**src/rtl/conversor_binario_bcd.sv**
```systemverilog
`default_nettype none
// +----------------------------------------------------------------------------+
// | conversor_binario_bcd: sequential binary-to-BCD converter (double dabble), |
// | one bit per clock, WIDTH cycles per conversion.  Rev 1.0                   |
// +----------------------------------------------------------------------------+
module conversor_binario_bcd #(
  parameter int WIDTH  = 16,
  parameter int DIGITS = 5
) (
  input  logic                clock,
  input  logic                reset_n,
  input  logic                inicio,
  input  logic [WIDTH-1:0]    binario,
  output logic                ocupado,
  output logic                pronto,
  output logic [4*DIGITS-1:0] bcd
);

  localparam int C_BCD_W = 4 * DIGITS;
  localparam int C_CNT_W = $clog2(WIDTH + 1);
  localparam logic [C_CNT_W-1:0] C_CNT_INIT = C_CNT_W'(WIDTH);
  localparam logic [C_CNT_W-1:0] C_CNT_ONE  = C_CNT_W'(1);

  typedef enum logic [0:0] {
    OCIOSO   = 1'b0,
    CONVERTE = 1'b1
  } state_t;

  state_t               r_state;
  logic [WIDTH-1:0]     r_shift;
  logic [C_BCD_W-1:0]   r_acc;
  logic [C_CNT_W-1:0]   r_count;
  logic [C_BCD_W-1:0]   w_adj;
  logic [C_BCD_W-1:0]   w_acc_next;
  logic [WIDTH-1:0]     w_shift_next;

  // Every WIDTH-bit value must fit in DIGITS decimal digits (log10(2) ~ 0.30103).
  generate
    if (DIGITS * 100000 < WIDTH * 30103) begin : g_digits_check
      $error("conversor_binario_bcd: DIGITS too small for WIDTH");
    end
  endgenerate

  genvar i;
  generate
    for (i = 0; i < DIGITS; i++) begin : g_nibble
      assign w_adj[4*i +: 4] = (r_acc[4*i +: 4] >= 4'd5) ? (r_acc[4*i +: 4] + 4'd3)
                                                           : r_acc[4*i +: 4];
    end
  endgenerate

  // Shift the adjusted accumulator and feed the binary MSB into the units LSB.
  assign w_acc_next   = (w_adj << 1) | C_BCD_W'(r_shift[WIDTH-1]);
  assign w_shift_next = r_shift << 1;

  always_ff @(posedge clock or negedge reset_n) begin
    if (!reset_n) begin
      r_state <= OCIOSO;
      r_shift <= '0;
      r_acc   <= '0;
      r_count <= '0;
      ocupado <= 1'b0;
      pronto  <= 1'b0;
      bcd     <= '0;
    end else begin
      pronto <= 1'b0;
      case (r_state)
        OCIOSO: begin
          if (inicio) begin
            r_shift <= binario;
            r_acc   <= '0;
            r_count <= C_CNT_INIT;
            ocupado <= 1'b1;
            r_state <= CONVERTE;
          end
        end
        CONVERTE: begin
          r_acc   <= w_acc_next;
          r_shift <= w_shift_next;
          r_count <= r_count - C_CNT_ONE;
          // Only the finished accumulator ever reaches bcd.
          if (r_count == C_CNT_ONE) begin
            bcd     <= w_acc_next;
            pronto  <= 1'b1;
            ocupado <= 1'b0;
            r_state <= OCIOSO;
          end
        end
        default: begin
          r_state <= OCIOSO;
          ocupado <= 1'b0;
        end
      endcase
    end
  end

endmodule
`default_nettype wire

```
**config.mk**
```make
export PLATFORM = asap7
export DESIGN_NAME = conversor_binario_bcd
export DESIGN_NICKNAME = d
export VERILOG_FILES = /design/src/rtl/conversor_binario_bcd.sv
export SDC_FILE = /design/constraint.sdc
export NUM_CORES = 1
export LEC_CHECK = 0
export ABC_AREA = 1
export BUFFER_PORTS_ARGS = -buffer_cell BUFx2_ASAP7_75t_R
export CAP_MARGIN = 40
export CORE_MARGIN = 1.2
export CORE_UTILIZATION = 40
export CORNER = TC
export DETAILED_ROUTE_END_ITERATION = 16
export PLACE_DENSITY = 0.62
export SYNTH_ARGS = -nofsm -noshare
export SYNTH_HDL_FRONTEND = slang
export SYNTH_SLANG_ARGS = --single-unit
```
**constraint.sdc**
```tcl
# times in ps, capacitances in fF
create_clock -name clock -period 447 [get_ports clock]
set_input_delay 67.05 -clock clock [delete_from_list [all_inputs] [get_ports clock]]
set_output_delay 67.05 -clock clock [all_outputs]
set_load 5 [all_outputs]
```
Word-level counts from Yosys, hierarchy flattened --
Cells that the tools add are included.
Storage, ports and cells: flip-flop bits (word level) 64, latch bits 0, bits in writable memories 0, ROM bits 0, bits of input ports 19, word-level logic and storage cells 44, memories kept 0
Operators by class: $add $sub $neg 6, multiply operators 0, div/mod/pow operators 0, magnitude comparators 5, equal/unequal tests 3, shift-type cells 0, mux-type cells 19, bitwise operators 2, reductions and logical operators 2
Operators with widths (count):
- 20-bit case mux with 2 select lines | 1
- 16-bit case mux with 2 select lines | 1
- 4-bit by 3-bit greater-or-equal comparator with 1-bit output, second input constant | 5
- 20-bit 2-to-1 mux | 1
- 20-bit by 1-bit OR with 20-bit output | 1
- 4-bit by 2-bit adder with 4-bit output, second input constant | 4
- 16-bit 2-to-1 mux | 1
- 4-bit 2-to-1 mux | 4
- 5-bit case mux with 2 select lines | 1
- 1-bit 2-to-1 mux | 6
- 5-bit by 1-bit equality test with 1-bit output, second input constant | 1
- 5-bit 2-to-1 mux | 1
- 5-bit by 1-bit subtractor with 5-bit output, second input constant | 1
- 1-bit case mux with 2 select lines | 2
- 2-bit AND reduction | 2
- 3-bit by 2-bit adder with 3-bit output, second input constant | 1
- 3-bit 2-to-1 mux | 1
- 2-bit by 1-bit != test with 1-bit output, second input constant | 1
- 2-bit != test, second input constant | 1
- 1-bit inverter | 1

Logic depth before layout (Yosys ltp) --
Gate-level depths: netlist (run 1).
depth after elaboration 4, mapped depth 8, gate-level depth less buffers 5

Worst setup path after synthesis (run 1) --
Ideal clock, no wire load.
path type register -> register, start register r_state, end register bcd[11], setup time 24.8 ps, data arrival time 184.3 ps, required time 422.2 ps, slack 237.9 ps, stages on the path, launching flop included 8, buffers on the path 2, clock period less this slack 209.1 ps, path through DFFASRHQNx1 > BUFx6f > INVx4 > NAND3x2 > NOR2x2 > BUFx3 > NOR2x1 > AOI21x1
On the way: cells in the longest elaborated chain, start to end 1
RTL lines:
- start, declared | RTL line 29 | state_t r_state;
- start signal, assigned | RTL line 58 | r_state <= OCIOSO;
- start signal, assigned | RTL line 74 | r_state <= CONVERTE;
- start signal, assigned | RTL line 86 | r_state <= OCIOSO;
- 2-bit AND reduction (no line)
- end signal, assigned | RTL line 83 | bcd <= w_acc_next;
- end, declared | RTL line 16 | output logic [4*DIGITS-1:0] bcd
Every way passes these cells. A chain may end at the register's enable or synchronous reset.

Final worst setup path (run 1) --
start register r_state, end register bcd[7]
The elaborated chain is that of the path after synthesis.

==> run metrics, run 1 <==
CTS tree built; DR iter-0 viols approximately 140; Critical Path End Type flip-flop; clk slew on worst S/H paths 20 ps; core box area approximately 120 um^2; drt pass-1 iters 3; Die Y 13.6 um; first-pass GRT wire length 1.44 mm; status complete, no violations; Routed Antenna Nets 0; WS Path Type reg2reg; Final Core Density about half; Fin. Hold Viols 0; Hold WC Path Type in2async; routed wl M3 slightly above 400 um; Post-Synthesis Cells 335; detailed-route wire length per cell 1.68 um; cts hold-fix bufs 0; post-route design area 58.2 um^2; Worst Skew 3.28 ps; Layout Nets 457; Pwr Density around 17000 mW/mm^2; max_cap viols 0; Starting Density 41.6%; hold slack around 22 ps; clock sinks 64; Post-Syn Area 50.0 um^2; Worst EP required 489 ps; Synth Register Bits 64; cell taking the most area after synthesis DFFASRHQNx1; Startpoint Class flip-flop; total grt overflow 0; crit path from r_state$_DFF_PN0_; reg2reg start r_state$_DFF_PN0_; Final Setup Violations 0; Area Growth Syn to Fin 16.4%; IO Count 41; Ys Warns 1; RePlAce Congestion 0.542; critical path fanouts, max 22; slowest cell delay on critical path between 70 and 80 ps; largest net degree at the start of global routing 38; area of the multi-input gates approximately 21 um^2; M2 WL 353 um; Antenna Cells 0; top cells by area, synth DFFASRHQNx1, AOI21x1, NOR2x1, INVx1, NAND2x1; CP max-delay cell DFFASRHQNx1; die area ~180 um^2; min Tclk post-route about 290 ps; M4 Wirelength between 60 and 70 um; sequential fraction of the synthesis area 48.5%; DRC 0; crit-path cells INVx4 -> NAND3x2 -> NOR2x2 -> BUFx6f -> NOR2x1 -> AOI21x1; fraction of layout cells with a size suffix above 1 18.0%; Pwr Total 991 uW; Die Wd 13.6 um; Via-to-Cell Ratio 6.07; final wirelength 873 um; TritonCTS Buffers 9; Final Max Slew Viols 0; syn avg cell area 0.149 um^2; sequential cell area 24.3 um^2; Slew HR around 55%; clock root cell BUFx4; arrival time worst endpoint 329 ps; worst vdd ir around 0.0060 V; LEAKAGE 0.0335 uW; CTS H-tree depth 3; clock buffer depth 2; RSZ-0062 raised after global routing false; setup TNS 0 ps; top cell type's share of synthesized area 48.5%; dpl cell area 56.7 um^2; post-DP HPWL 616 um; Filler cells 655; Placement Rows 40; vias 3154; Max Freq 3480 MHz; Tot GR Track Use 6.20%; cts repair resizes 0; Worst-Skew Late Latency ~60 ps; vias in the first global route between 3000 and 4000; library cells used by synthesis 27; PortBufs 40; Worst Max-Slew Pin Slew about 140 ps; fin crit share 64.2%; Post-CTS Repair Setup Buffers 0
cells in the final DEF, fill, tap and decap left out, types with 2 or more instances in the layout:
| cell type | n |
|---|---|
| INVx1 | 65 |
| DFFASRHQNx1 | 64 |
| TIEHIx1 | 64 |
| BUFx2 | 41 |
| NOR2x1 | 36 |
| NAND2x1 | 32 |
| AOI21x1 | 30 |
| OAI21x1 | 22 |
| AO221x1 | 15 |
| XOR2x2 | 14 |
| AO21x1 | 13 |
| BUFx4 | 9 |
| OR3x1 | 6 |
| NOR3x1 | 5 |
| OAI22x1 | 4 |
| BUFx3 | 3 |
| AND2x2 | 2 |
| AO22x1 | 2 |
| AND3x1 | 2 |
| BUFx8 | 2 |
cell type report:
type | instances | area share, %
clock buffer | 13 | 2.66
multi-input combinational | 188 | 36.0
tap | 80 | 4.01
tie | 64 | 4.81
sequential | 64 | 41.7
timing repair buffer | 44 | 5.71
inverter | 67 | 5.14
sequential cells by signal, indices dropped and copies added, names as in the netlist:
register  flops
r_state       1
r_acc        20
ocupado       1
r_count       5
pronto        1
r_shift      16
bcd          20
metal layers:
layer	GRT usage [%]	part of all wire [%]
M2	14.3	40
M3	11.4	47
M5	3.14	5.4
M4	1.86	7.2
M7	0	0
M6	0	0
cell usage after synthesis:
library cell	number
OAI22x1	4
AO221x1	15
NOR2x2	1
BUFx6f	1
AOI21x1	30
AO21x1	13
OR3x1	6
INVx2	1
INVx4	1
AO22x1	2
BUFx2	9
TIEHIx1	1
OA21x2	1
BUFx12f	3
DFFASRHQNx1	64
AND2x2	2
AND3x1	2
BUFx3	2
NAND2x2	1
NAND3x1	1
XOR2x2	14
OAI21x1	22
NAND3x2	1
NOR3x1	5
NOR2x1	36
NAND2x1	32
INVx1	65
report_power, final:
group	switching, uW	total (uW)	internal (uW)
Sequential	70.4	348	277
Combinational	316	526	210
Clock	55.4	118	62.5
metrics by stage:
step	instances	setup slack [ps]
finish	520	160
global route	520	147
CTS	520	157
detailed placement	507	156
global placement	507	161
floorplan	398	238
worst max-delay path: cells and delay by family (launching register included):
kind | cells | cell delay, ps
AOI/OAI and AO/OA | 1 | 15
buffers and inverters | 2 | 81
DFF | 1 | 73
and+or+nand+nor | 3 | 94
cell families (layout without fill, tap and decap cells):
| group | Yosys count | count (layout) | share of synthesized area [%] |
|---|---|---|---|
| other | 1 | 64 | 0.0875 |
| DFF | 64 | 64 | 48.5 |
| xor gates and xnor gates | 14 | 14 | 4.49 |
| AOI/OAI and AO/OA | 87 | 87 | 20.7 |
| and+or+nand+nor | 87 | 87 | 16.7 |
| buffers and inverters | 82 | 124 | 9.50 |
path summary, 6_finish.rpt:
check | to | cells after the start | slack, ps
hold / removal | bcd[9]$_DFFE_PN0P_ | 1 | 22
max in group asynchronous | r_shift[10]$_DFFE_PN0P_ | 2 | 308
setup reg to reg | bcd[7]$_DFFE_PN0P_ | 6 | 160
hold reg to reg | bcd[0]$_DFFE_PN0P_ | 1 | 57
min in group clock | r_shift[0]$_DFFE_PN0P_ | 2 | 25
setup / recovery | bcd[7]$_DFFE_PN0P_ | 6 | 160
No activity file was read; power rests on OpenSTA's default activity.
==> run 2, diff against run 1 <==
==> constraint.sdc (replaced) <==
# times in ps, capacitances in fF
create_clock -name clock -period 291 [get_ports clock]
set_input_delay 43.65 -clock clock [delete_from_list [all_inputs] [get_ports clock]]
set_output_delay 43.65 -clock clock [all_outputs]
set_load 5 [all_outputs]
==> run 2 against run 1 <==
  * Global-route usage increased by 0.11 points
  * Routed wire length increased by 2.6%
  * Worst setup slack got worse by 120 ps
  * Design area increased by 1.5%
  * Combinational power increased by 55%
  * Flip-flop and latch count unchanged
  * Sequential power increased by 53%
  * Hold slack got worse by 17 ps
  * Critical path depth unchanged
  * Die area unchanged
  * Largest power group unchanged
  * Highest routed layer unchanged
==> run metrics, run 2 (synthesized netlist as in run 1, its figures left out) <==
vias 3228 (was 3154); Layout Nets 462 (was 457); Critical Path End Type flip-flop (unchanged); final wirelength 896 um (was 873 um); Hold WC Path Type in2reg (was in2async); Flop pwr share 34.4% (was 35.1%); PortBufs 40 (unchanged); post-route design area 59.1 um^2 (was 58.2 um^2); vias in the first global route 3134 (was 3006); Worst EP required 335 ps (was 489 ps); Slew HR 62.1% (was 55.5%); Worst Skew 3.58 ps (was 3.28 ps); critical path fanouts, max 14 (was 22); M4 Wirelength 63 um (unchanged); LEAKAGE 0.0350 uW (was 0.0335 uW); routed wl M3 438 um (was 408 um); most common cell after layout, fill and taps aside INVx1 (unchanged); reg2reg start r_state$_DFF_PN0_ (unchanged); slowest cell delay on critical path 77 ps (was 73 ps); clock network power share 13.2% (was 11.9%); Max Freq 4020 MHz (was 3480 MHz); Antenna Cells 0 (unchanged); min Tclk post-route 249 ps (was 287 ps); clock buffer depth 2 (unchanged); area of the multi-input gates 21.0 um^2 (unchanged); total grt overflow 0 (unchanged); Worst-Skew Late Latency 61 ps (about the same); first-pass GRT wire length 1.47 mm (was 1.44 mm); Via-to-Cell Ratio 6.11 (was 6.07); TritonCTS Buffers 9 (unchanged); Die Wd 13.6 um (unchanged); worst hold endpoint r_shift[3]$_DFFE_PN0P_; DR iter-0 viols 97 (was 144); commonest cells after routing, fill and taps aside INVx1, DFFASRHQNx1, TIEHIx1 (unchanged); IO Count 41 (unchanged); RePlAce Congestion 0.519 (was 0.542); Critical path buffers and inverters 3 (was 2); CP max-delay cell DFFASRHQNx1 (unchanged); DRC 0 (unchanged); die area 184 um^2 (unchanged); Routed Antenna Nets 0 (unchanged); hold path start binario[3]; max_cap viols 0 (unchanged); Worst Max-Slew Pin Slew 121 ps (was 143 ps); post-DP HPWL 645 um (was 616 um); Hold Crit Depth 2; Area Growth Syn to Fin 18.1% (was 16.4%); reg2reg end ocupado$_DFFE_PN0P_ (was bcd[7]$_DFFE_PN0P_); Placement Rows 40 (unchanged); sequential cell area 24.3 um^2 (unchanged); clock root cell BUFx4 (unchanged); largest net degree at the start of global routing 41 (was 38); arrival time worst endpoint 293 ps (was 329 ps); Reg2Reg Depth 6 (unchanged); flop2flop setup slack 42 ps (was 160 ps); cell family with most CP delay buffers and inverters (was simple AND/OR/NAND/NOR gates); Startpoint Class flip-flop (unchanged); Final Setup Violations 0 (unchanged); Final Max Slew Viols 0 (unchanged); M2 WL 350 um (was 353 um); dpl cell area 57.0 um^2 (was 56.7 um^2); fraction of layout cells with a size suffix above 1 19.4% (was 18.0%); clk slew on worst S/H paths 21 ps (was 20 ps); Tot GR Track Use 6.31% (was 6.20%); Psw 685 uW (was 441 uW); Top Registers bcd x20, r_acc x20, r_shift x16 (unchanged); CTS tree built (unchanged); Die Y 13.6 um (unchanged); CTS H-tree depth 3 (unchanged); setup TNS 0 ps (unchanged); Fin. Hold Viols 0 (unchanged); Pwr Density 26300 mW/mm^2 (was 17000 mW/mm^2); Gate power share 52.4% (was 53.0%); detailed-route wire length per cell 1.70 um (was 1.68 um); Post-CTS Repair Setup Buffers 0 (unchanged); clock sinks 64 (unchanged); worst vdd ir 0.00975 V (was 0.00604 V); RSZ-0062 raised after global routing false (unchanged); Filler cells 651 (was 655); Int Power 867 uW (was 550 uW); drt pass-1 iters 4 (was 3); status complete, no violations (unchanged); Starting Density 41.6% (unchanged); crit-path cells INVx4 -> NAND3x2 -> NOR2x2 -> BUFx3 -> INVx1 -> OA21x2 (was INVx4 -> NAND3x2 -> NOR2x2 -> BUFx6f -> NOR2x1 -> AOI21x1); core box area 120 um^2 (unchanged); Switching Fraction 44.1% (was 44.5%); fin crit share 85.5% (was 64.2%); WS Path Type reg2reg (unchanged)
run 2: changes by cell type in the layout (fill, tap and decap cells not counted), sizes merged:
cell / delta
BUF: +7
INV: +1
run 2: layout make-up:
class | count | area share, %
Sequential cell | 64 | 41.1
Clock buffer | 15 | 3.08
Tie cell | 64 | 4.74
Clock inverter | 1 | 0.123
Multi-Input combinational cell | 188 | 35.5
Tap cell | 80 | 3.95
Inverter | 67 | 5.06
Timing Repair Buffer | 49 | 6.52
run 2: power groups by stage:
stage / registers [uW] / logic [uW] / clock network, uW
4_1_cts: 535 / 821 / 208
5_1_grt: 544 / 859 / 216
3_3_place_gp: 541 / 809 / 0
6_report: 534 / 813 / 205
2_1_floorplan: 527 / 718 / 0
3_5_place_dp: 542 / 819 / 0
run 2: worst max-delay path by stage:
stage	start	end	cells after the start
floorplan	r_state$_DFF_PN0_	bcd[11]$_DFFE_PN0P_	7
global placement	r_state$_DFF_PN0_	bcd[19]$_DFFE_PN0P_	6
detailed placement	r_state$_DFF_PN0_	bcd[3]$_DFFE_PN0P_	6
CTS	r_state$_DFF_PN0_	ocupado$_DFFE_PN0P_	6
global route	r_state$_DFF_PN0_	ocupado$_DFFE_PN0P_	6
finish	r_state$_DFF_PN0_	ocupado$_DFFE_PN0P_	6
run 2: stage by stage:
stage / setup WS [ps] / instances / hold slack, ps / total power, uW / util, %
global route: 31.6 / 528 / 1.38 / 1620 / 49.2
floorplan: 81.9 / 398 / 22.5 / 1240 / -
detailed placement: 41.7 / 510 / 59.6 / 1360 / 47.5
CTS: 41.2 / 528 / 3.82 / 1560 / 49.2
global placement: 48.7 / 510 / 61.0 / 1350 / 47.5
finish: 42.1 / 528 / 5.69 / 1550 / 49.2
run 2: what timing repair did:
action,in CTS,in global routing
gates resized for setup,0,0
hold endpoints to repair,18,0
hold buffers,2,0
run 2: routing by layer:
layer / global-route usage (%) / share of wire, % / vias to the layer above
M7: 0 / 0 / -
M4: 1.77 / 7.0 / 40
M3: 12.1 / 49 / 135
M6: 0 / 0 / 0
M2: 14.2 / 39 / 1839
M5: 3.14 / 4.8 / 0
M1: - / - / 1214
==> run 3, diff against run 2 <==
--- a/config.mk
+++ b/config.mk
@@ -9,10 +9,10 @@
 export BUFFER_PORTS_ARGS = -buffer_cell BUFx2_ASAP7_75t_R
 export CAP_MARGIN = 40
 export CORE_MARGIN = 1.2
-export CORE_UTILIZATION = 40
+export CORE_UTILIZATION = 59
 export CORNER = TC
 export DETAILED_ROUTE_END_ITERATION = 16
-export PLACE_DENSITY = 0.62
+export PLACE_DENSITY = 0.84
 export SYNTH_ARGS = -nofsm -noshare
 export SYNTH_HDL_FRONTEND = slang
 export SYNTH_SLANG_ARGS = --single-unit
==> run 3 against run 2 <==
  * Register-to-register slack lost 12 ps
  * Non-clock buffer count grew 16
  * Worst setup slack worse by 12 ps
  * Via count grew 2.2%
  * Flip-flop and latch count unchanged
  * Critical endpoint is now r_count[1]$_DFFE_PN0P_
==> run metrics, run 3 (synthesized netlist as in run 1, its figures left out) <==
routed wl M3 436 um (was 438 um); Gate power share 53.5% (was 52.4%); Die Wd 11.6 um (was 13.6 um); Hold WC Path Type in2async (was in2reg); Placement Rows 33 (was 40); Antenna Cells 0 (unchanged); status complete, no violations (unchanged); RePlAce Congestion 0.555 (was 0.519); fraction of layout cells with a size suffix above 1 22.2% (was 19.4%); clock buffer depth 2 (unchanged); Area Growth Syn to Fin 19.6% (was 18.1%); WS Path Type reg2reg (unchanged); min Tclk post-route 261 ps (was 249 ps); DR iter-0 viols 112 (was 97); core box area 81.3 um^2 (was 120 um^2); RSZ-0062 raised after global routing false (unchanged); Slew HR 61.0% (was 62.1%); Worst Max-Slew Pin Slew 125 ps (was 121 ps); Fin. Hold Viols 0 (unchanged); max_cap viols 0 (unchanged); IO Count 41 (unchanged); worst vdd ir 0.00732 V (was 0.00975 V); total grt overflow 0 (unchanged); Routed Antenna Nets 0 (unchanged); Psw 697 uW (was 685 uW); Int Power 847 uW (was 867 uW); Worst Skew 5.71 ps (was 3.58 ps); Final Setup Violations 0 (unchanged); clock network power share 12.0% (was 13.2%); DRC 0 (unchanged); most common cell after layout, fill and taps aside BUFx2 (was INVx1); Via-to-Cell Ratio 6.22 (was 6.11); clk slew on worst S/H paths 34 ps (was 21 ps); cell family with most CP delay simple AND/OR/NAND/NOR gates (was buffers and inverters); critical path fanouts, max 32 (was 14); Final Max Slew Viols 0 (unchanged); post-route design area 59.8 um^2 (was 59.1 um^2); Tot GR Track Use 7.84% (was 6.31%); Die Y 11.6 um (was 13.6 um); Max Freq 3830 MHz (was 4020 MHz); largest net degree at the start of global routing 65 (was 41); Pwr Density 25800 mW/mm^2 (was 26300 mW/mm^2); drt pass-1 iters 4 (unchanged); Filler cells 387 (was 651); Layout Nets 478 (was 462); PortBufs 40 (unchanged); Startpoint Class flip-flop (unchanged); vias in the first global route 3059 (was 3134); post-DP HPWL 607 um (was 645 um); die area 135 um^2 (was 184 um^2); Worst EP required 336 ps (was 335 ps); crit-path cells BUFx6f -> AND2x2 -> OR3x1 -> NAND2x1 (was INVx4 -> NAND3x2 -> NOR2x2 -> BUFx3 -> INVx1 -> OA21x2); first-pass GRT wire length 1.38 mm (was 1.47 mm); Worst-Skew Late Latency 64 ps (was 61 ps); Flop pwr share 34.5% (was 34.4%); Critical path buffers and inverters 1 (was 3); final wirelength 862 um (was 896 um); clock root cell BUFx2 (was BUFx4); dpl cell area 56.9 um^2 (was 57.0 um^2); commonest cells after routing, fill and taps aside BUFx2, INVx1, DFFASRHQNx1, TIEHIx1, NOR2x1 (was INVx1, DFFASRHQNx1, TIEHIx1); CTS tree built (unchanged); TritonCTS Buffers 9 (unchanged); CTS H-tree depth 3 (unchanged); Starting Density 61.5% (was 41.6%); LEAKAGE 0.0364 uW (was 0.0350 uW); Top Registers bcd x20, r_acc x20, r_shift x16 (unchanged); CP max-delay cell DFFASRHQNx1 (unchanged); slowest cell delay on critical path 81 ps (was 77 ps); arrival time worst endpoint 306 ps (was 293 ps); vias 3299 (was 3228); M2 WL 296 um (was 350 um); Switching Fraction 45.1% (was 44.1%); Critical Path End Type flip-flop (unchanged); fin crit share 89.7% (was 85.5%); setup TNS 0 ps (unchanged); clock sinks 64 (unchanged); detailed-route wire length per cell 1.63 um (was 1.70 um); M4 Wirelength 83 um (was 63 um)
## run 3: cell types whose count changed in the layout (fill, tap and decap cells not counted)
cell and change:
BUFx10 +1, INVx4 +1, BUFx2 +22, BUFx4 -9
INVx3 +1, BUFx8 -1, BUFx3 -2, BUFx6f +3
## run 3: metal layers
metal | GRT usage, % | part of all wire (%) | up-vias
M7 | 0 | 0 | -
M6 | 0 | 0 | 0
M5 | 3.49 | 5.2 | 2
M4 | 2.09 | 9.6 | 42
M3 | 15.1 | 51 | 200
M2 | 18.1 | 34 | 1809
M1 | - | - | 1246
## run 3: worst paths after layout
| check | from | slack [ps] | endpoint | cells after the start |
|---|---|---|---|---|
| worst min register to register | bcd[0]$_DFFE_PN0P_ | 58 | bcd[0]$_DFFE_PN0P_ | 1 |
| worst min-delay path | reset_n | 8 | r_acc[6]$_DFFE_PN0P_ | 3 |
| max in group asynchronous | reset_n | 236 | bcd[16]$_DFFE_PN0P_ | 3 |
| min in group clock | inicio | 15 | r_acc[1]$_DFFE_PN0P_ | 3 |
| worst max register to register | r_state$_DFF_PN0_ | 30 | r_count[1]$_DFFE_PN0P_ | 4 |
| worst max-delay path | r_state$_DFF_PN0_ | 30 | r_count[1]$_DFFE_PN0P_ | 4 |
## run 3: through the flow
step	total power, uW	hold slack (ps)	setup WS (ps)	std cells	utilization, %
final	1540	7.92	29.9	530	73.6
after global routing	1600	8.88	25.4	530	73.6
after CTS	1540	0.0352	35.3	518	72.5
after detailed placement	1360	58.9	40.0	497	70.0
after global placement	1350	56.8	41.9	497	70.0
after floorplan	1240	22.5	81.9	398	-
## run 3: power groups by stage
stage               registers (uW)  logic (uW)  clock network (uW)
global placement               539         808                   0
detailed placement             542         820                   0
CTS                            533         824                 186
floorplan                      527         718                   0
finish                         533         826                 186
global route                   541         868                 195
## run 3: what timing repair did
item,4_1_cts,5_1_grt
hold buffers,5,12
resized for setup,0,0
hold endpoints to repair,5,15
setup buffers,0,0
## run 3: cell type report
| type | count | area, um^2 | area share (%) |
|---|---|---|---|
| flip-flops and latches | 64 | 24.3 | 40.6 |
| multi-input cells | 188 | 21.0 | 35.0 |
| repair buffers | 65 | 5.21 | 8.70 |
| inverters | 67 | 2.99 | 5.00 |
| tie cells | 64 | 2.80 | 4.68 |
| well taps | 66 | 1.92 | 3.22 |
| clock buffers | 13 | 1.44 | 2.41 |
| clock inverters | 3 | 0.233 | 0.390 |
## run 3: worst min-delay path, cell delays in order
cell,delay [ps]
BUFx2,13
BUFx2,16
BUFx6f,36
